Note: the PDK is modified. The flow below ran on IHP SG13G2 with a modified .lib file, in which the cells' delays, pin capacitances and power were randomly rescaled. The results are therefore not those of the original IHP SG13G2. The other PDK files (.lef, .gds, wire RC) are unchanged.

<file path="src/rtl/conv1d_pkg.sv">
// Shared definitions for the conv1d core: window FSM states and the
// default geometry used by the stages of the core.
package conv1d_pkg;

  typedef enum logic [0:0] {
    ST_FILL = 1'b0,
    ST_RUN  = 1'b1
  } state_t;

  localparam int DEF_N_BIT  = 8;
  localparam int DEF_K      = 3;
  localparam int DEF_STRIDE = 1;

endpackage

</file>
<file path="src/rtl/conv1d_tap_shift.sv">
// K-entry tap shift register. New samples enter at the top slice, the oldest
// sample sits in bits [N_BIT-1:0] and falls out on each shift.
module conv1d_tap_shift
  import conv1d_pkg::*;
#(
  parameter int N_BIT = DEF_N_BIT,
  parameter int K     = DEF_K
) (
  input  logic               clk,
  input  logic               i_clr,
  input  logic               i_shift_en,
  input  logic [N_BIT-1:0]   i_data,
  output logic [K*N_BIT-1:0] o_taps
);

  logic [K*N_BIT-1:0] r_taps;

  // Shift in one sample per enable; clear has priority.
  always_ff @(posedge clk) begin
    if (i_clr) begin
      r_taps <= '0;
    end else if (i_shift_en) begin
      r_taps <= {i_data, r_taps[K*N_BIT-1:N_BIT]};
    end
  end

  assign o_taps = r_taps;

endmodule

</file>
<file path="src/rtl/conv1d_window.sv">
// Sliding-window stage: collects K samples, emits a parallel window every
// STRIDE samples once filled, tracks frame boundaries and flags frames whose
// last sample did not complete a window.
module conv1d_window
  import conv1d_pkg::*;
#(
  parameter int N_BIT  = DEF_N_BIT,
  parameter int K      = DEF_K,
  parameter int STRIDE = DEF_STRIDE
) (
  input  logic               clk,
  input  logic               rst_n,
  input  logic               s_valid,
  output logic               s_ready,
  input  logic [N_BIT-1:0]   s_data,
  input  logic               s_last,
  output logic               m_valid,
  input  logic               m_ready,
  output logic [K*N_BIT-1:0] m_window,
  output logic               m_last,
  output logic               frame_err
);

  localparam int CNT_W = $clog2(K + 1);
  localparam int PH_W  = (STRIDE > 1) ? $clog2(STRIDE) : 1;
  localparam logic [CNT_W-1:0] K_CNT  = CNT_W'(K);
  localparam logic [PH_W-1:0]  PH_MAX = PH_W'(STRIDE - 1);

  state_t             r_state;
  logic [CNT_W-1:0]   r_fill_cnt;
  logic [PH_W-1:0]    r_phase;
  logic               r_m_valid;
  logic               r_m_last;
  logic [K*N_BIT-1:0] r_m_window;
  logic               r_frame_err;

  logic               w_accept;
  logic               w_produce;
  logic [CNT_W-1:0]   w_fill_inc;
  logic [PH_W-1:0]    w_phase_inc;
  logic [K*N_BIT-1:0] w_taps;
  logic [K*N_BIT-1:0] w_window_next;
  logic               w_unused_oldest;

  // No skid buffer: input may only advance when the output slot is free
  // or being drained this cycle.
  assign s_ready  = !r_m_valid || m_ready;
  assign w_accept = s_valid && s_ready;

  conv1d_tap_shift #(
    .N_BIT (N_BIT),
    .K     (K)
  ) u_taps (
    .clk        (clk),
    .i_clr      (rst_n),
    .i_shift_en (w_accept),
    .i_data     (s_data),
    .o_taps     (w_taps)
  );

  // The emitted window is the register content after this accept's shift.
  assign w_window_next   = {s_data, w_taps[K*N_BIT-1:N_BIT]};
  assign w_unused_oldest = ^w_taps[N_BIT-1:0];

  // Decide whether the current accept completes a window.
  always_comb begin
    w_fill_inc  = (r_fill_cnt == K_CNT) ? r_fill_cnt : r_fill_cnt + 1'b1;
    w_phase_inc = (r_phase == PH_MAX) ? '0 : r_phase + 1'b1;
    w_produce   = 1'b0;
    if (w_accept) begin
      if (r_state == ST_FILL) begin
        w_produce = (w_fill_inc == K_CNT);
      end else begin
        w_produce = (w_phase_inc == '0);
      end
    end
  end

  // FSM, fill counter, stride phase and the frame-error pulse.
  always_ff @(posedge clk) begin
    if (rst_n) begin
      r_state     <= ST_FILL;
      r_fill_cnt  <= '0;
      r_phase     <= '0;
      r_frame_err <= 1'b0;
    end else begin
      r_frame_err <= w_accept && s_last && !w_produce;
      if (w_accept) begin
        if (s_last) begin
          r_state    <= ST_FILL;
          r_fill_cnt <= '0;
          r_phase    <= '0;
        end else if (r_state == ST_FILL) begin
          r_fill_cnt <= w_fill_inc;
          if (w_produce) begin
            r_state <= ST_RUN;
            r_phase <= '0;
          end
        end else begin
          r_phase <= w_phase_inc;
        end
      end
    end
  end

  // Output register: a new window overrides any handshake in the same cycle.
  always_ff @(posedge clk) begin
    if (rst_n) begin
      r_m_valid  <= 1'b0;
      r_m_last   <= 1'b0;
      r_m_window <= '0;
    end else if (w_produce) begin
      r_m_valid  <= 1'b1;
      r_m_last   <= s_last;
      r_m_window <= w_window_next;
    end else if (m_ready) begin
      r_m_valid  <= 1'b0;
    end
  end

  assign m_valid   = r_m_valid;
  assign m_last    = r_m_last;
  assign m_window  = r_m_window;
  assign frame_err = r_frame_err;

endmodule

</file>
<file path="config.mk">
export PLATFORM = ihp-sg13g2
export DESIGN_NAME = conv1d_window
export DESIGN_NICKNAME = d
export VERILOG_FILES = /design/src/rtl/conv1d_pkg.sv /design/src/rtl/conv1d_tap_shift.sv /design/src/rtl/conv1d_window.sv
export SDC_FILE = /design/constraint.sdc
export NUM_CORES = 1
export LEC_CHECK = 0
export ABC_CLOCK_PERIOD_IN_PS = 1500
export BUFFER_PORTS_ARGS = -buffer_cell sg13g2_buf_2
export CAP_MARGIN = 0
export CORE_MARGIN = 18
export CORE_UTILIZATION = 55
export CTS_CLUSTER_DIAMETER = 150
export DETAILED_ROUTE_END_ITERATION = 7
export LIB_FILES = /design/modified/sg13g2_stdcell_typ_1p20V_25C.lib
export PLACE_DENSITY = 0.9
export SLEW_MARGIN = 10
export SYNTH_ARGS = -nofsm -noshare
export SYNTH_HDL_FRONTEND = slang
export SYNTH_SLANG_ARGS = --single-unit
</file>
<file path="constraint.sdc">
create_clock -name clk -period 1.5 [get_ports clk]
set_input_delay 0.075 -clock clk [delete_from_list [all_inputs] [get_ports clk]]
set_output_delay 0.075 -clock clk [all_outputs]
set_load 0.02 [all_outputs]
</file>
<file path="ihp-sg13g2_excerpts/config.mk">
# Some lines of ihp-sg13g2/config.mk
# A value set with ?= is a default, which the design's own settings replace.
export DONT_USE_CELLS += \
sg13g2_lgcp_1 \
sg13g2_sighold \
sg13g2_slgcp_1 \
sg13g2_dfrbp_2
export IO_PLACER_V ?= Metal2
export IO_PLACER_H ?= Metal3
export CORE_MARGIN ?= 17.5
export PLACE_DENSITY ?= 0.65
export MIN_ROUTING_LAYER    ?= Metal2
export MAX_ROUTING_LAYER    ?= Metal5
</file>
<file path="ihp-sg13g2_excerpts/tech.lef">
# Some lines of ihp-sg13g2/lef/sg13g2_tech.lef
LAYER Metal1
  TYPE ROUTING ;
  DIRECTION HORIZONTAL ;
  PITCH 0.42 ;
  WIDTH 0.16 ;
END Metal1
LAYER Metal2
  TYPE ROUTING ;
  DIRECTION VERTICAL ;
  PITCH 0.48 ;
  WIDTH 0.20 ;
END Metal2
LAYER Metal3
  TYPE ROUTING ;
  DIRECTION HORIZONTAL ;
  PITCH 0.42 ;
  WIDTH 0.20 ;
END Metal3
LAYER Metal4
  TYPE ROUTING ;
  DIRECTION VERTICAL ;
  PITCH 0.48 ;
  WIDTH 0.20 ;
END Metal4
LAYER Metal5
  TYPE ROUTING ;
  DIRECTION HORIZONTAL ;
  PITCH 0.42 ;
  WIDTH 0.20 ;
END Metal5
# Some lines of ihp-sg13g2/lef/sg13g2_stdcell.lef
SITE CoreSite
  CLASS CORE ;
  SIZE 0.48 BY 3.78 ;
END CoreSite
</file>
<file path="ihp-sg13g2_excerpts/setRC.tcl">
# Some lines of ihp-sg13g2/setRC.tcl
# kohm/um and pF/um, for estimates until the routed wires are extracted.
set_layer_rc -layer Metal2 -resistance 2.53519E-03 -capacitance 1.69121E-04
set_layer_rc -layer Metal3 -resistance 1.54329E-03 -capacitance 1.82832E-04
set_layer_rc -layer Metal4 -resistance 6.31424E-04 -capacitance 1.66454E-04
set_layer_rc -layer Metal5 -resistance 6.84051E-04 -capacitance 8.57431E-05
set_wire_rc -signal -resistance 2.07259E-03 -capacitance 1.73072E-04
set_wire_rc -clock -resistance 2.48603E-03 -capacitance 1.44812E-04
</file>
<file path="ihp-sg13g2_excerpts/modified/cells.lib">
/* modified .lib (not the original values) */
/* An excerpt, not the whole library; the values are the modified ones that the flow read. It holds,
   for a selection of cell families, the type with the most instances after synthesis of run 1. It
   also covers part of the worst setup path after synthesis of run 1. Some of that path's arcs have
   their delay table, with only the index points near the path's slews and loads. Where several
   tables fit an arc's edges, the slowest sets its delay; tables that set no delay on this path are
   left out. The other tables are samples, cut to their first index points. Other cells, attributes
   and tables are omitted. */
/* /design/modified/sg13g2_stdcell_typ_1p20V_25C.lib (modified) */
library (sg13g2_stdcell_typ_1p20V_25C) {
  delay_model : table_lookup;
  capacitive_load_unit (1,pf);
  leakage_power_unit : "1pW";
  time_unit : "1ns";
  voltage_unit : "1V";
  nom_voltage : 1.2;
  power_lut_template (POWER_7x7ds1) {
    variable_1 : input_transition_time;
    variable_2 : total_output_net_capacitance;
  }
  lu_table_template (TIMING_DELAY_7x7ds1) {
    variable_1 : input_net_transition;
    variable_2 : total_output_net_capacitance;
  }
  power_lut_template (passive_POWER_7x1ds1) {
    variable_1 : input_transition_time;
  }
  cell (sg13g2_a21oi_1) {
    area : 9.072;
    cell_leakage_power : 83.5682;
    pin (Y) {
      direction : "output";
      function : "!((A1*A2)+B1)";
      max_capacitance : 0.3;
      timing () {
        related_pin : "A1";
        timing_sense : negative_unate;
        timing_type : combinational;
        cell_rise (TIMING_DELAY_7x7ds1) {
          index_1 ("0.0186, 0.0966");
          index_2 ("0.001, 0.0234, 0.039");
          values ( \
            "0.0516012, 0.196573, 0.29561", \
            "0.0799126, 0.232278, 0.331781" \
          );
        }
      }
    }
    pin (A1) {
      direction : "input";
      capacitance : 0.00373726;
    }
    pin (A2) {
      direction : "input";
      capacitance : 0.00378137;
    }
    pin (B1) {
      direction : "input";
      capacitance : 0.00356908;
    }
  }
  cell (sg13g2_and4_1) {
    area : 14.5152;
    cell_leakage_power : 60.7636;
    pin (X) {
      direction : "output";
      function : "(A*B*C*D)";
      max_capacitance : 0.3;
      timing () {
        related_pin : "A";
        timing_sense : positive_unate;
        timing_type : combinational;
        cell_rise (TIMING_DELAY_7x7ds1) {
          index_1 ("0.0186, 0.0966, 0.174");
          index_2 ("0.001, 0.0234, 0.039");
          values ( \
            "0.116059, 0.200583, 0.247062", \
            "0.146737, 0.231961, 0.278358", \
            "0.171793, 0.257953, 0.304659" \
          );
        }
      }
    }
    pin (A) {
      direction : "input";
      capacitance : 0.00345986;
    }
    pin (B) {
      direction : "input";
      capacitance : 0.00364385;
    }
    pin (C) {
      direction : "input";
      capacitance : 0.00363714;
    }
    pin (D) {
      direction : "input";
      capacitance : 0.00364876;
    }
  }
  cell (sg13g2_buf_1) {
    area : 7.2576;
    cell_leakage_power : 51.849;
    pin (X) {
      direction : "output";
      function : "A";
      max_capacitance : 0.3;
    }
    pin (A) {
      direction : "input";
      capacitance : 0.00325928;
    }
  }
  cell (sg13g2_buf_8) {
    area : 23.5872;
    pin (X) {
      direction : "output";
      function : "A";
      max_capacitance : 2.4;
      timing () {
        related_pin : "A";
        timing_sense : positive_unate;
        timing_type : combinational;
        cell_fall (TIMING_DELAY_7x7ds1) {
          index_1 ("0.0186, 0.0966");
          index_2 ("0.001, 0.1872");
          values ( \
            "0.0611496, 0.124726", \
            "0.0971921, 0.161942" \
          );
        }
      }
    }
    pin (A) {
      direction : "input";
      capacitance : 0.0123347;
    }
  }
  cell (sg13g2_dfrbpq_1) {
    area : 48.9888;
    cell_leakage_power : 209.312;
    pin (Q) {
      direction : "output";
      function : "IQ";
      max_capacitance : 0.3;
      timing () {
        related_pin : "CLK";
        timing_sense : non_unate;
        timing_type : rising_edge;
        cell_fall (TIMING_DELAY_7x7ds1) {
          index_1 ("0.0186, 0.0966");
          index_2 ("0.001, 0.0234, 0.039");
          values ( \
            "0.171256, 0.232121, 0.270541", \
            "0.213002, 0.274007, 0.312579" \
          );
        }
      }
    }
    pin (CLK) {
      direction : "input";
      capacitance : 0.00285277;
      internal_power () {
        rise_power (passive_POWER_7x1ds1) {
          index_1 ("0.0186, 0.0966");
          values ( \
            "0.0101631, 0.00980766" \
          );
        }
      }
    }
    pin (D) {
      direction : "input";
      capacitance : 0.00146221;
    }
    pin (RESET_B) {
      direction : "input";
      capacitance : 0.00523926;
    }
    ff (IQ,IQN) {
      clear : "RESET_B'";
      clocked_on : "CLK";
      next_state : "D";
    }
  }
  cell (sg13g2_inv_1) {
    area : 5.4432;
    cell_leakage_power : 48.5125;
    pin (Y) {
      direction : "output";
      function : "!(A)";
      max_capacitance : 0.3;
      timing () {
        related_pin : "A";
        timing_sense : negative_unate;
        timing_type : combinational;
        cell_rise (TIMING_DELAY_7x7ds1) {
          index_1 ("0.0186, 0.0966, 0.174");
          index_2 ("0.001, 0.0234");
          values ( \
            "0.0170687, 0.0704644", \
            "0.0330617, 0.105725", \
            "0.0410512, 0.133655" \
          );
        }
      }
    }
    pin (A) {
      direction : "input";
      capacitance : 0.0026954;
    }
  }
  cell (sg13g2_mux2_1) {
    area : 18.144;
    cell_leakage_power : 103.462;
    pin (X) {
      direction : "output";
      function : "(!S*A0)+(S*A1)";
      max_capacitance : 0.3;
      timing () {
        related_pin : "S";
        timing_sense : negative_unate;
        timing_type : combinational;
        when : "(A0 * !A1)";
        cell_fall (TIMING_DELAY_7x7ds1) {
          index_1 ("0.0186, 0.0966");
          index_2 ("0.001, 0.0234");
          values ( \
            "0.124746, 0.184216", \
            "0.154793, 0.214197" \
          );
        }
      }
      internal_power () {
        related_pin : "S";
        rise_power (POWER_7x7ds1) {
          index_1 ("0.0186, 0.0966, 0.174");
          index_2 ("0.001, 0.0234, 0.039");
          values ( \
            "0.00526453, 0.00548527, 0.00550122", \
            "0.00521155, 0.0054211, 0.00545498", \
            "0.00519345, 0.00536194, 0.00539767" \
          );
        }
      }
    }
    pin (A0) {
      direction : "input";
      capacitance : 0.00289177;
    }
    pin (A1) {
      direction : "input";
      capacitance : 0.00299999;
    }
    pin (S) {
      direction : "input";
      capacitance : 0.00525232;
    }
  }
  cell (sg13g2_nand3_1) {
    area : 9.072;
    cell_leakage_power : 32.2584;
    pin (Y) {
      direction : "output";
      function : "!(A*B*C)";
      max_capacitance : 0.3;
      timing () {
        related_pin : "A";
        timing_sense : negative_unate;
        timing_type : combinational;
        cell_rise (TIMING_DELAY_7x7ds1) {
          index_1 ("0.0186, 0.0966");
          index_2 ("0.001, 0.0234");
          values ( \
            "0.0189578, 0.0661465", \
            "0.0364777, 0.0979523" \
          );
        }
      }
    }
    pin (A) {
      direction : "input";
      capacitance : 0.00282217;
    }
    pin (B) {
      direction : "input";
      capacitance : 0.0029493;
    }
    pin (C) {
      direction : "input";
      capacitance : 0.00291959;
    }
  }
  cell (sg13g2_nor2b_1) {
    area : 9.072;
    cell_leakage_power : 106.812;
    pin (Y) {
      direction : "output";
      function : "!(A+!B_N)";
      max_capacitance : 0.3;
      internal_power () {
        related_pin : "B_N";
        rise_power (POWER_7x7ds1) {
          index_1 ("0.0186, 0.0966, 0.174");
          index_2 ("0.001, 0.0234");
          values ( \
            "0.00340536, 0.0035359", \
            "0.0033276, 0.00349469", \
            "0.00330157, 0.00345504" \
          );
        }
      }
    }
    pin (A) {
      direction : "input";
      capacitance : 0.00371282;
    }
    pin (B_N) {
      direction : "input";
      capacitance : 0.00287773;
    }
  }
  cell (sg13g2_nor3_2) {
    area : 16.3296;
    pin (Y) {
      direction : "output";
      function : "!(A+B+C)";
      max_capacitance : 0.6;
      timing () {
        related_pin : "B";
        timing_sense : negative_unate;
        timing_type : combinational;
        cell_rise (TIMING_DELAY_7x7ds1) {
          index_1 ("0.0186, 0.0966, 0.174");
          index_2 ("0.0468, 0.078, 0.1296");
          values ( \
            "0.282865, 0.426977, 0.66502", \
            "0.313412, 0.458094, 0.696667", \
            "0.340909, 0.485866, 0.724465" \
          );
        }
      }
    }
    pin (A) {
      direction : "input";
      capacitance : 0.00731481;
    }
    pin (B) {
      direction : "input";
      capacitance : 0.00730479;
    }
    pin (C) {
      direction : "input";
      capacitance : 0.00707625;
    }
  }
  cell (sg13g2_o21ai_1) {
    area : 9.072;
    cell_leakage_power : 48.1232;
    pin (Y) {
      direction : "output";
      function : "!((A1+A2)*B1)";
      max_capacitance : 0.3;
      timing () {
        related_pin : "A1";
        timing_sense : negative_unate;
        timing_type : combinational;
        cell_rise (TIMING_DELAY_7x7ds1) {
          index_1 ("0.0186, 0.0966");
          index_2 ("0.001, 0.0234");
          values ( \
            "0.0655047, 0.219154", \
            "0.0934413, 0.250911" \
          );
        }
      }
    }
    pin (A1) {
      direction : "input";
      capacitance : 0.003911;
    }
    pin (A2) {
      direction : "input";
      capacitance : 0.0038751;
    }
    pin (B1) {
      direction : "input";
      capacitance : 0.00372317;
    }
  }
  cell (sg13g2_tiehi) {
    area : 7.2576;
    cell_leakage_power : 31.3557;
    pin (L_HI) {
      direction : "output";
      function : "1";
    }
  }
}
</file>
# results with the modified .lib
# ---- Word-level counts from Yosys, hierarchy flattened
# Index checks and enable logic that the tools add are counted.
dict set report totals {
  word_cells 38
  ff_bits 55
  out_inout_bits 28
  latchBits 0
  romBits 0
  ram_bits 0
  n_memories 0
}
dict set report op_classes {
  mux 14
  n_bitwise 1
  n_shift 0
  n_lt_le_gt_ge 0
  n_reduce_logical 10
  div 0
  n_addsub 2
  n_eq_ne 3
  n_mul 0
}
# op count
set ops {}
lappend ops {{$mux W1} 11}
lappend ops {{$mux W2} 3}
lappend ops {{$eq A2 B2 Y1 const B} 2}
lappend ops {{$reduce_and A2 Y1} 2}
lappend ops {{$logic_and A1 B1 Y1} 3}
lappend ops {{$reduce_bool A3 Y1} 1}
lappend ops {{$add A2 B1 Y2 const B} 1}
lappend ops {{$logic_not A1 Y1} 2}
lappend ops {{$ne A2 B2 Y1 const B} 1}
lappend ops {{$reduce_bool A2 Y1} 1}
lappend ops {{$add A1 B1 Y1 const B} 1}
lappend ops {{$logic_or A1 B1 Y1} 1}
lappend ops {{$not A1 Y1} 1}

# ---- Logic depth before layout (Yosys ltp)
# Gate-level depths: netlist of run 1.
dict set report logic_depth {
  word_depth 8
  mapped_depth 6
  depth_no_buf 4
}

# ---- Hierarchy
# A second synthesis of run 1 with hierarchy kept.
dict set report hier_totals {
  cells_unflattened 238
  area_unflattened_um2 4844.4
}
# module area_per_inst_um2 n_inst seq_area_each_um2 cells_per_inst
set by_module_without_submodules {}
lappend by_module_without_submodules {conv1d_window 2681.7 1 1469.7 134}
lappend by_module_without_submodules {conv1d_tap_shift 2162.8 1 1175.7 104}

# ---- Worst setup path before layout of run 1
# No wires, ideal clock.
dict set report synth_timing {
  path_kind {register to register}
  from {register r_m_valid, in the netlist m_valid}
  to {register r_m_last, in the netlist m_last}
  required_time_ns 1.366
  n_path_buf 2
  setup_slack_ns 0.312
  period_less_slack_ns 1.188
  path_stages_with_launch 6
  t_arrival_ns 1.054
  path_cell_list {dfrbpq_1 -> nor2b_2 -> buf_8 -> nor3_2 -> buf_8 -> mux2_1}
}
dict set report synth_between {
  elab_chain_len 4
}
# element line
set synth_rtl {}
lappend synth_rtl {{start, declared} conv1d_window.sv:32} ;# logic r_m_valid;
lappend synth_rtl {{start signal, assigned} conv1d_window.sv:109} ;# r_m_valid <= 1'b0;
lappend synth_rtl {{start signal, assigned} conv1d_window.sv:113} ;# r_m_valid <= 1'b1;
lappend synth_rtl {{start signal, assigned} conv1d_window.sv:117} ;# r_m_valid <= 1'b0;
lappend synth_rtl {{$logic_not A1 Y1} conv1d_window.sv:47} ;# assign s_ready = !r_m_valid || m_ready;
lappend synth_rtl {{$logic_or A1 B1 Y1} conv1d_window.sv:47}
lappend synth_rtl {{$logic_and A1 B1 Y1} conv1d_window.sv:48} ;# assign w_accept = s_valid && s_ready;
lappend synth_rtl {{$mux W1} conv1d_window.sv:70} ;# if (w_accept) begin
lappend synth_rtl {{end signal, assigned} conv1d_window.sv:114} ;# r_m_last <= s_last;
lappend synth_rtl {{end, declared} conv1d_window.sv:33} ;# logic r_m_last;
# Every way passes these cells.
# A chain may end at the register's enable or synchronous reset.

# ---- Worst setup path in the final report of run 1
dict set report layout_timing {
  from {register r_m_valid, in the netlist m_valid}
  to {output s_ready}
}
dict set report layout_between {
  elab_chain_len 2
}
# element line
set layout_rtl {}
lappend layout_rtl {{$logic_not A1 Y1} conv1d_window.sv:47}
lappend layout_rtl {{$logic_or A1 B1 Y1} conv1d_window.sv:47}
lappend layout_rtl {{end, declared} conv1d_window.sv:14} ;# output logic s_ready,
# Every way passes these cells.

# ---- Cells and area after synthesis of run 1, for the excerpt's cell types
# cell_type count area_um2
set synth_cells_by_type {}
lappend synth_cells_by_type {nor2b_1 50 453.6}
lappend synth_cells_by_type {dfrbpq_1 46 2253.5}
lappend synth_cells_by_type {mux2_1 25 453.6}
lappend synth_cells_by_type {nand3_1 18 163.3}
lappend synth_cells_by_type {o21ai_1 17 154.2}
lappend synth_cells_by_type {a21oi_1 16 145.2}
lappend synth_cells_by_type {buf_1 13 94.3}
lappend synth_cells_by_type {inv_1 6 32.7}
lappend synth_cells_by_type {buf_8 3 70.8}
lappend synth_cells_by_type {nor3_2 1 16.3}
lappend synth_cells_by_type {and4_1 1 14.5}
lappend synth_cells_by_type {tiehi 1 7.3}
lappend synth_cells_by_type {{types not in the excerpt (6)} 9 103.4}
lappend synth_cells_by_type {{all cells} 206 3962.6}

# ---- Cell delays on the worst setup path before layout of run 1
# No wires, ideal clock.
dict set report synth_path_start {
  path_kind {register to register}
  launch_clock_arrival_ns 0.0000
}
# cell_type arc edges input_transition_ns output_load_pF arc_delay_ns
set synth_arcs {}
lappend synth_arcs {dfrbpq_1 {CLK to Q} {rise to fall} 0.0000 0.0234 0.2220}
lappend synth_arcs {nor2b_2 {B_N to Y} {fall to fall} 0.0872 0.0121 0.1230}
lappend synth_arcs {buf_8 {A to X} {fall to fall} 0.0398 0.0387 0.0839}
lappend synth_arcs {nor3_2 {B to Y} {fall to rise} 0.0297 0.0516 0.3093}
lappend synth_arcs {buf_8 {A to X} {rise to rise} 0.3683 0.0530 0.1773}
lappend synth_arcs {mux2_1 {S to X} {rise to fall} 0.0518 0.0015 0.1388}
dict set report synth_capture {
  t_arrival_ns 1.0543
  required_time_ns 1.3660
  setup_slack_ns 0.3117
}

# results with the modified .lib
==> results of run 1 <==
## flip-flops by register name, summed over array words and instances, names as in the netlist
signal,count
u_taps.o_taps,16
r_fill_cnt,2
m_valid,1
r_state,1
frame_err,1
m_last,1
m_window,24
## cell families (layout without fill, tap and decap cells)
| family | count (synthesis) | count (layout) | synth area share |
|---|---|---|---|
| and+or+nand+nor | 75 | 75 | 0.1754 |
| buffers and inverters | 22 | 81 | 0.04991 |
| AOI/OAI and AO/OA | 37 | 37 | 0.08974 |
| other | 1 | 46 | 0.001832 |
| muxes | 25 | 25 | 0.1145 |
| DFF | 46 | 46 | 0.5687 |
## placed cells by master (no fill, tap or decap)
cell / n
and2_1: 1
mux2_1: 25
dfrbpq_1: 46
buf_2: 42
inv_1: 6
a221oi_1: 3
o21ai_1: 17
nor2_1: 2
nor3_2: 1
nand3_1: 18
nand4_1: 1
tiehi: 46
a21oi_1: 16
buf_4: 9
and4_1: 1
buf_1: 24
nor2b_1: 50
a21o_1: 1
nor2b_2: 1
## power breakdown
| part | internal, µW | switching [µW] | total, µW |
|---|---|---|---|
| registers | 1560 | 13.7 | 1570 |
| clock network | 118 | 274 | 392 |
| logic | 37.4 | 87.3 | 125 |
| total | 1710 | 375 | 2090 |
## worst paths after layout
| kind | from | endpoint | slack, ns | depth (start not counted) |
|---|---|---|---|---|
| hold / removal | s_data[1] | u_taps.o_taps[17] | 0.02 | 3 |
| hold reg to reg | u_taps.o_taps[13] | u_taps.o_taps[13] | 0.35 | 2 |
| setup / recovery | m_valid | s_ready | 0.16 | 5 |
| setup reg to reg | m_valid | u_taps.o_taps[12] | 0.31 | 5 |
## critical path, stage by stage, from the launching register on
cell,delay [ns]
dfrbpq_1,0.22
nor2b_2,0.18
buf_1,0.20
inv_1,0.14
buf_1,0.16
buf_2,0.13
## layout make-up
cell class / instances / area share
inverters: 6 / 0.006790
flip-flops and latches: 46 / 0.4685
clock buffers: 11 / 0.03018
multi-input cells: 137 / 0.3127
repair buffers: 64 / 0.1124
tie cells: 46 / 0.06941
## metal layers
metal / track usage / vias to the layer above
Metal1: - / 896
Metal2: 0.1786 / 703
Metal3: 0.1005 / 37
Metal4: 0.003940 / 0
Metal5: 0 / -
## metrics by stage
| step | utilization | instance area [µm²] | worst slack, ns | cells |
|---|---|---|---|---|
| final | 0.6847 | 4810 | 0.1592 | 310 |
| after global routing | 0.6847 | 4810 | 0.05671 | 310 |
| after CTS | 0.6847 | 4810 | 0.1510 | 310 |
| after detailed placement | 0.6640 | 4665 | 0.3302 | 299 |
| after global placement | 0.6640 | 4665 | 0.3528 | 299 |
| after floorplan | - | 4289 | 0.3117 | 251 |
==> impl_metrics.toml, run 1 <==
[status]
status = "complete, no violations"

[grt]
grt_first_pass_wirelength_um = 10830
grt_antenna_before_repair = 0
grtUsageTotal = 0.06828
grt_start_max_net_pins = 9
grt_pass1_vias = 1777
grt_overflow = 0

[detailed_routing]
metal4_length_um = 170
drcViolationCount = 0
route.metal3.wl_um = 2808
wl_per_cell_um = 21.54
via_per_inst = 5.277
routed.top_layer = "Metal4"
wl_metal2_um = 3699
drt_wl_total_um = 6678
first_iter_violations = 72
vias = 1636
antenna_left = 0
first_pass_iters = 4

[sta]
fin_crit_sh = 0.8939
worst_pin_slew_ns = 0.3649
max_freq_mhz = 745.8
rsz0062_at_grt = "false"
fin_crit_ns = 1.341
fanout_violations = 0
hold_viol = 0
maxSlewViolCount = 0
slew_headroom = 0.8545
final-setup-viol-count = 0
setup_tns_ns = 0
whs_ns = 0.01920
clock_skew_ns = 0.004484

[synthesis]
synthesis.area_mm2 = 0.003963
ys_top_cells_by_count = "nor2b_1 (50), dfrbpq_1 (46), mux2_1 (25)"
synth_top_area_share = 0.5687
yosysMostFrequentCell = "nor2b_1"
ys_warn_count = 1
ys_seq_area_frac = 0.5687
avgSynthCellArea_um2 = 19.24
synth_top_flop_cell = "dfrbpq_1"
synth-seq-cells = 46
ys_types = 18
yosysTopAreaCell = "dfrbpq_1"
synthTopCellsByArea = "dfrbpq_1 (57%), mux2_1 (11%), nor2b_1 (11%)"
synth_cells = 206

[floorplan]
die_w_um = 120.9
die-area_mm2 = 0.01461
io_pins = 41
rows = 22
die_y_um = 120.9
tap_cells = 0
start_util = 0.5640
core_area_mm2 = 0.007025

[critical_path]
cp.arrival_ns = 1.27
required_ns = 1.42
worstSetupPathType = "reg -> out"
crit_path_max_fanout = 8
cp-end-kind = "output pin"
start_kind = "flip-flop"

[power]
ir_drop_uv = 2487
powerDensity_mw_per_mm2 = 434.3
finalPower_uw = 2089
cellLeakagePower_uw = 0.08451

[cts]
cts_hold_buf = 0
clk_pin_slew_ns = 0.04
cts_setup_buffers = 0
cts_htree_levels = 3
tritoncts = "done"
post_cts_resized = 0
clkSinkCount = 46
cts.path.max_buffers = 2
cts_buffers = 9
root_buffer = "buf_4"
clk-insertion-delay-late_ns = 0.24

[layout]
seq_area_mm2 = 0.002253
fill_cells = 335
fin_nets = 323
multiInputGateArea_mm2 = 0.001504
drive_above_1_share = 0.1710
area_delta_synth_final_pct = 21.38
num_antenna_cells = 0

[placed_design]
port_buffers = 40
place_congestion = 0.5020
place_hpwl_um = 5361

[job]
cap_violations = 0

[hold_path]
hold_class = "in -> reg"
Note: power is estimated with default switching activity, not from simulation.
==> run 2, diff against run 1 <==
--- a/config.mk
+++ b/config.mk
@@ -5,11 +5,12 @@
 export SDC_FILE = /design/constraint.sdc
 export NUM_CORES = 1
 export LEC_CHECK = 0
+export ABC_AREA = 1
 export ABC_CLOCK_PERIOD_IN_PS = 1500
 export BUFFER_PORTS_ARGS = -buffer_cell sg13g2_buf_2
 export CAP_MARGIN = 0
 export CORE_MARGIN = 18
-export CORE_UTILIZATION = 55
+export CORE_UTILIZATION = 56
 export CTS_CLUSTER_DIAMETER = 150
 export DETAILED_ROUTE_END_ITERATION = 7
 export LIB_FILES = /design/modified/sg13g2_stdcell_typ_1p20V_25C.lib
# results with the modified .lib
==> impl_metrics.toml, run 2 <==
[status]
status = "complete, no violations"

[floorplan]
rows = 22
start_util = 0.5886
die-area_mm2 = 0.01516
die_y_um = 123.1
core_area_mm2 = 0.007225
tap_cells = 0
die_w_um = 123.1
io_pins = 41

[cts]
clk-insertion-delay-late_ns = 0.24
clk_pin_slew_ns = 0.04
tritoncts = "done"
cts_htree_levels = 3
cts_buffers = 9
root_buffer = "buf_4"
cts_hold_buf = 0
cts_setup_buffers = 0
post_cts_resized = 0
cts.path.max_buffers = 2
clkSinkCount = 46

[layout]
layout_common_cells = "inv_1 (86), nand2_1 (79), nand3_1 (58), dfrbpq_1 (46), tiehi (46)"
seq_area_mm2 = 0.002253
multiInputGateArea_mm2 = 0.001319
fin_nets = 424
final_area_mm2 = 0.005102
largest_reg_flops = 24
fill_cells = 367
layout_commonest_cell = "inv_1"
area_delta_synth_final_pct = 19.97
drive_above_1_share = 0.1582
num_antenna_cells = 0

[critical_path]
worstSetupPathType = "in -> reg"
cp-end-kind = "flip-flop"
reg2regPathDepth = 8
regToRegSetupSlack_ns = 0.47
crit_path_max_fanout = 8
r2r_start = "r_state"
timing.rr.end = "m_window[22]"
required_ns = 1.61
start_kind = "input port"
cp.arrival_ns = 1.15

[synthesis]
avgSynthCellArea_um2 = 13.90
yosysMostFrequentCell = "inv_1"
ys_top_cells_by_count = "inv_1 (86), nand2_1 (79), nand3_1 (58)"
synthTopCellsByArea = "dfrbpq_1 (53%), nand2_1 (13%), nand3_1 (12%)"
synth-seq-cells = 46
ys_warn_count = 1
synth_cells = 306
synth_top_flop_cell = "dfrbpq_1"
synth_top_area_share = 0.5299
ys_types = 17
yosysTopAreaCell = "dfrbpq_1"
ys_seq_area_frac = 0.5299
synthesis.area_mm2 = 0.004253

[detailed_routing]
drt_wl_total_um = 7281
first_iter_violations = 115
first_pass_iters = 4
vias = 1972
wl_per_cell_um = 17.72
via_per_inst = 4.798
antenna_left = 0
drcViolationCount = 0

[sta]
slew_headroom = 0.9281
hold_viol = 0
max_freq_mhz = 963.4
finalWorstSetupSlack_ns = 0.4620
clock_skew_ns = 0.004827
whs_ns = 0.01788
fin_crit_ns = 1.038
final-setup-viol-count = 0
setup_tns_ns = 0
fin_crit_sh = 0.6920
maxSlewViolCount = 0
fanout_violations = 0
worst_pin_slew_ns = 0.1802
rsz0062_at_grt = "false"

[grt]
grtUsageTotal = 0.06831
metal4_usage = 0.001834
grt_use_metal3 = 0.09604
grt_first_pass_wirelength_um = 11740
grt_pass1_vias = 1966
grt_start_max_net_pins = 9
grt_use_metal2 = 0.1873
grt_overflow = 0
busiest_layer = "Metal2"
grt_antenna_before_repair = 0

[hold_path]
hold_depth = 3
min_to = "frame_err"
hp-start = "s_last"
hold_class = "in -> reg"

[power]
finalPower_uw = 2233
powerDensity_mw_per_mm2 = 437.6
cellLeakagePower_uw = 0.07898
ir_drop_uv = 6343

[placed_design]
port_buffers = 40
place_congestion = 0.4861
place_hpwl_um = 5699
placed_cell_area_mm2 = 0.004941
pre_cts_ws_ns = 0.5055

[job]
cap_violations = 0
## run 2: cell types whose count changed after synthesis, sizes merged, moves of 2 or more
cell    previous run  this run
nand2              0        82
nand2b             0         9
buf               16        14
nand3             18        58
a21oi             16         0
nor2b             51         0
mux2              25         0
a221oi             3         0
o21ai             17         0
inv                6        90
nand3b             0         3
## run 2: worst max path at each step
| stage | startpoint | end | slack, ns | cells after the start |
|---|---|---|---|---|
| floorplan | m_valid | m_window[13] | 0.71 | 7 |
| global placement | r_state | m_window[20] | 0.54 | 8 |
| detailed placement | r_state | m_window[21] | 0.51 | 8 |
| CTS | r_state | m_window[22] | 0.45 | 8 |
| global route | r_state | m_window[22] | 0.37 | 8 |
| finish | rst_n | u_taps.o_taps[8] | 0.46 | 8 |
## run 2: final cells by class
class | instances | share of cell area
flip-flops and latches | 46 | 0.4417
multi-input cells | 155 | 0.2585
repair buffers | 63 | 0.1063
inverters | 90 | 0.09957
tie cells | 46 | 0.06543
clock buffers | 11 | 0.02845
## run 2: routing by layer
layer	vias to the layer above	wire (µm)
Metal5	-	0
Metal4	0	346
Metal3	63	2803
Metal2	819	4131
Metal1	1090	-
## run 2: where the power goes
group          internal [µW]  total (µW)  switching (µW)
Sequential              1600        1620            17.7
Clock                    118         393             276
Combinational           66.9         220             153
## run 2: through the flow
step             util  instances
3_5_place_dp   0.6838        399
5_1_grt        0.7062        411
3_3_place_gp   0.6838        399
2_1_floorplan       -        351
6_report       0.7062        411
4_1_cts        0.7039        410
## run 2: kinds of logic (layout without fill, tap and decap cells)
kind of cell	count (synthesis)	after routing	share of synthesized area
buf+inv	104	164	0.1583
flops	46	46	0.5299
other cells	1	46	0.001706
simple gates	155	155	0.3102
## run 2: worst max-delay path: stages
cell and delay, ns:
dlygate4sd3_1 0.35, buf_2 0.08, inv_2 0.03, buf_1 0.14, buf_2 0.17, buf_1 0.18
nand3_1 0.09, inv_1 0.03
==> run 3, diff against run 2 <==
--- a/config.mk
+++ b/config.mk
@@ -6,7 +6,7 @@
 export NUM_CORES = 1
 export LEC_CHECK = 0
 export ABC_AREA = 1
-export ABC_CLOCK_PERIOD_IN_PS = 1500
+export ABC_CLOCK_PERIOD_IN_PS = 1000
 export BUFFER_PORTS_ARGS = -buffer_cell sg13g2_buf_2
 export CAP_MARGIN = 0
 export CORE_MARGIN = 18
==> constraint.sdc (replaced) <==
create_clock -name clk -period 1 [get_ports clk]
set_input_delay 0.05 -clock clk [delete_from_list [all_inputs] [get_ports clk]]
set_output_delay 0.05 -clock clk [all_outputs]
set_load 0.02 [all_outputs]
# results with the modified .lib
==> impl_metrics.toml, run 3 (synthesis results as in run 2) <==
[power]
p_seq_frac = 0.721
powerDensity_mw_per_mm2 = 654.8
p_int_uw = 2681
swShare = 0.2034
pwr-share-clk = 0.180
cellLeakagePower_uw = 0.07831
ir_drop_uv = 5680
power.switching_uw = 684.5
pwr-share-comb = 0.099

[sta]
setup_tns_ns = 0
max_freq_mhz = 1071
fin_crit_ns = 0.9335
finalWorstSetupSlack_ns = 0.06649
hold_viol = 0
final-setup-viol-count = 0
maxSlewViolCount = 0
clock_skew_ns = 0.005081
worst_pin_slew_ns = 0.2073
rsz0062_at_grt = "false"
slew_headroom = 0.9173
fin_crit_sh = 0.9335
fanout_violations = 0

[cts]
tritoncts = "done"
root_buffer = "buf_4"
post_cts_resized = 0
clkSinkCount = 46
cts_htree_levels = 3
clk-insertion-delay-late_ns = 0.24
cts_setup_buffers = 0
clk_pin_slew_ns = 0.05
cts_hold_buf = 2
cts_buffers = 9
cts.path.max_buffers = 2

[detailed_routing]
wl_per_cell_um = 17.59
first_iter_violations = 108
first_pass_iters = 4
via_per_inst = 4.785
antenna_left = 0
vias = 1981
drt_wl_total_um = 7282
drcViolationCount = 0

[layout]
layout_commonest_cell = "inv_1"
fill_cells = 357
drive_above_1_share = 0.1546
fin_nets = 427
final_cells = 414
num_antenna_cells = 0
layout_common_cells = "inv_1 (86), nand2_1 (79), nand3_1 (58), dfrbpq_1 (46), tiehi (46)"
area_delta_synth_final_pct = 20.86
largest_reg_flops = 24

[floorplan]
start_util = 0.5886
tap_cells = 0
die_y_um = 123.1
die_w_um = 123.1
rows = 22
io_pins = 41
die-area_mm2 = 0.01516
core_area_mm2 = 0.007225

[grt]
grt_overflow = 0
grt_antenna_before_repair = 0
grt_first_pass_wirelength_um = 11760
grt_start_max_net_pins = 9
grt_pass1_vias = 1981
grtUsageTotal = 0.06791

[placed_design]
port_buffers = 40
place_hpwl_um = 5607
dp_cells = 400
pre_cts_ws_ns = 0.1076
place_congestion = 0.4912

[critical_path]
worstSetupPathType = "reg -> reg"
crit_family = "buffers and inverters"
required_ns = 1.11
slowest_delay_ns = 0.26
crit_chain = "inv_4, nand2_2, nand3_1, buf_1, nand2_1, nand3_1, inv_1"
crit_buf_inv = 3
start_kind = "flip-flop"
cpMostUsedCell = "nand3_1"
cpMaxStageDelayCell = "dfrbpq_1"
cp.arrival_ns = 1.04
cp-end-kind = "flip-flop"
crit_path_max_fanout = 8

[hold_path]
hold_class = "in -> reg"

[status]
status = "complete, no violations"

[job]
cap_violations = 0
## run 3: layout make-up
type | instances | area, µm² | share of cell area
tie | 46 | 333.8 | 0.06495
clock buffer | 11 | 145.2 | 0.02824
sequential | 46 | 2253 | 0.4384
inverter | 90 | 508.0 | 0.09884
multi-input combinational | 155 | 1319 | 0.2566
timing repair buffer | 66 | 580.6 | 0.1130
## run 3: final timing paths
check                                      start                end  slack (ns)  cells past startpoint
worst min register to register  u_taps.o_taps[9]   u_taps.o_taps[9]        0.34                      4
worst min-delay path                   s_data[0]  u_taps.o_taps[16]        0.01                      5
worst max register to register           r_state        m_window[2]        0.07                      7
worst max-delay path                     r_state        m_window[2]        0.07                      7
## run 3: power by group through the flow
stage	sequential [µW]	combinational [µW]	clock [µW]
after floorplan	2480	204	0
after global placement	2450	314	0
after detailed placement	2460	325	0
after CTS	2430	330	624
after global routing	2430	382	688
final	2430	334	604
## run 3: through the flow
stage                     power, µW  instance area (µm²)  hold slack (ns)    util
after floorplan                2684                 4580           0.1440       -
after global placement         2768                 4946           0.2303  0.6846
after detailed placement       2782                 4946           0.2304  0.6846
after CTS                      3381                 5124         0.003688  0.7092
after global routing           3502                 5140         0.005200  0.7115
final                          3366                 5140          0.01169  0.7115
## run 3: worst reg2reg max path: cells and delay by family (launching register included)
kind / cells / stage delay (ns)
simple gates: 4 / 0.28
flops: 1 / 0.26
buf+inv: 3 / 0.28
## run 3: routing by layer
metal,share of wire,routed length [µm],track usage
Metal4,0.028,203,0
Metal3,0.39,2811,0.09512
Metal5,0,0,0
Metal2,0.59,4267,0.1886
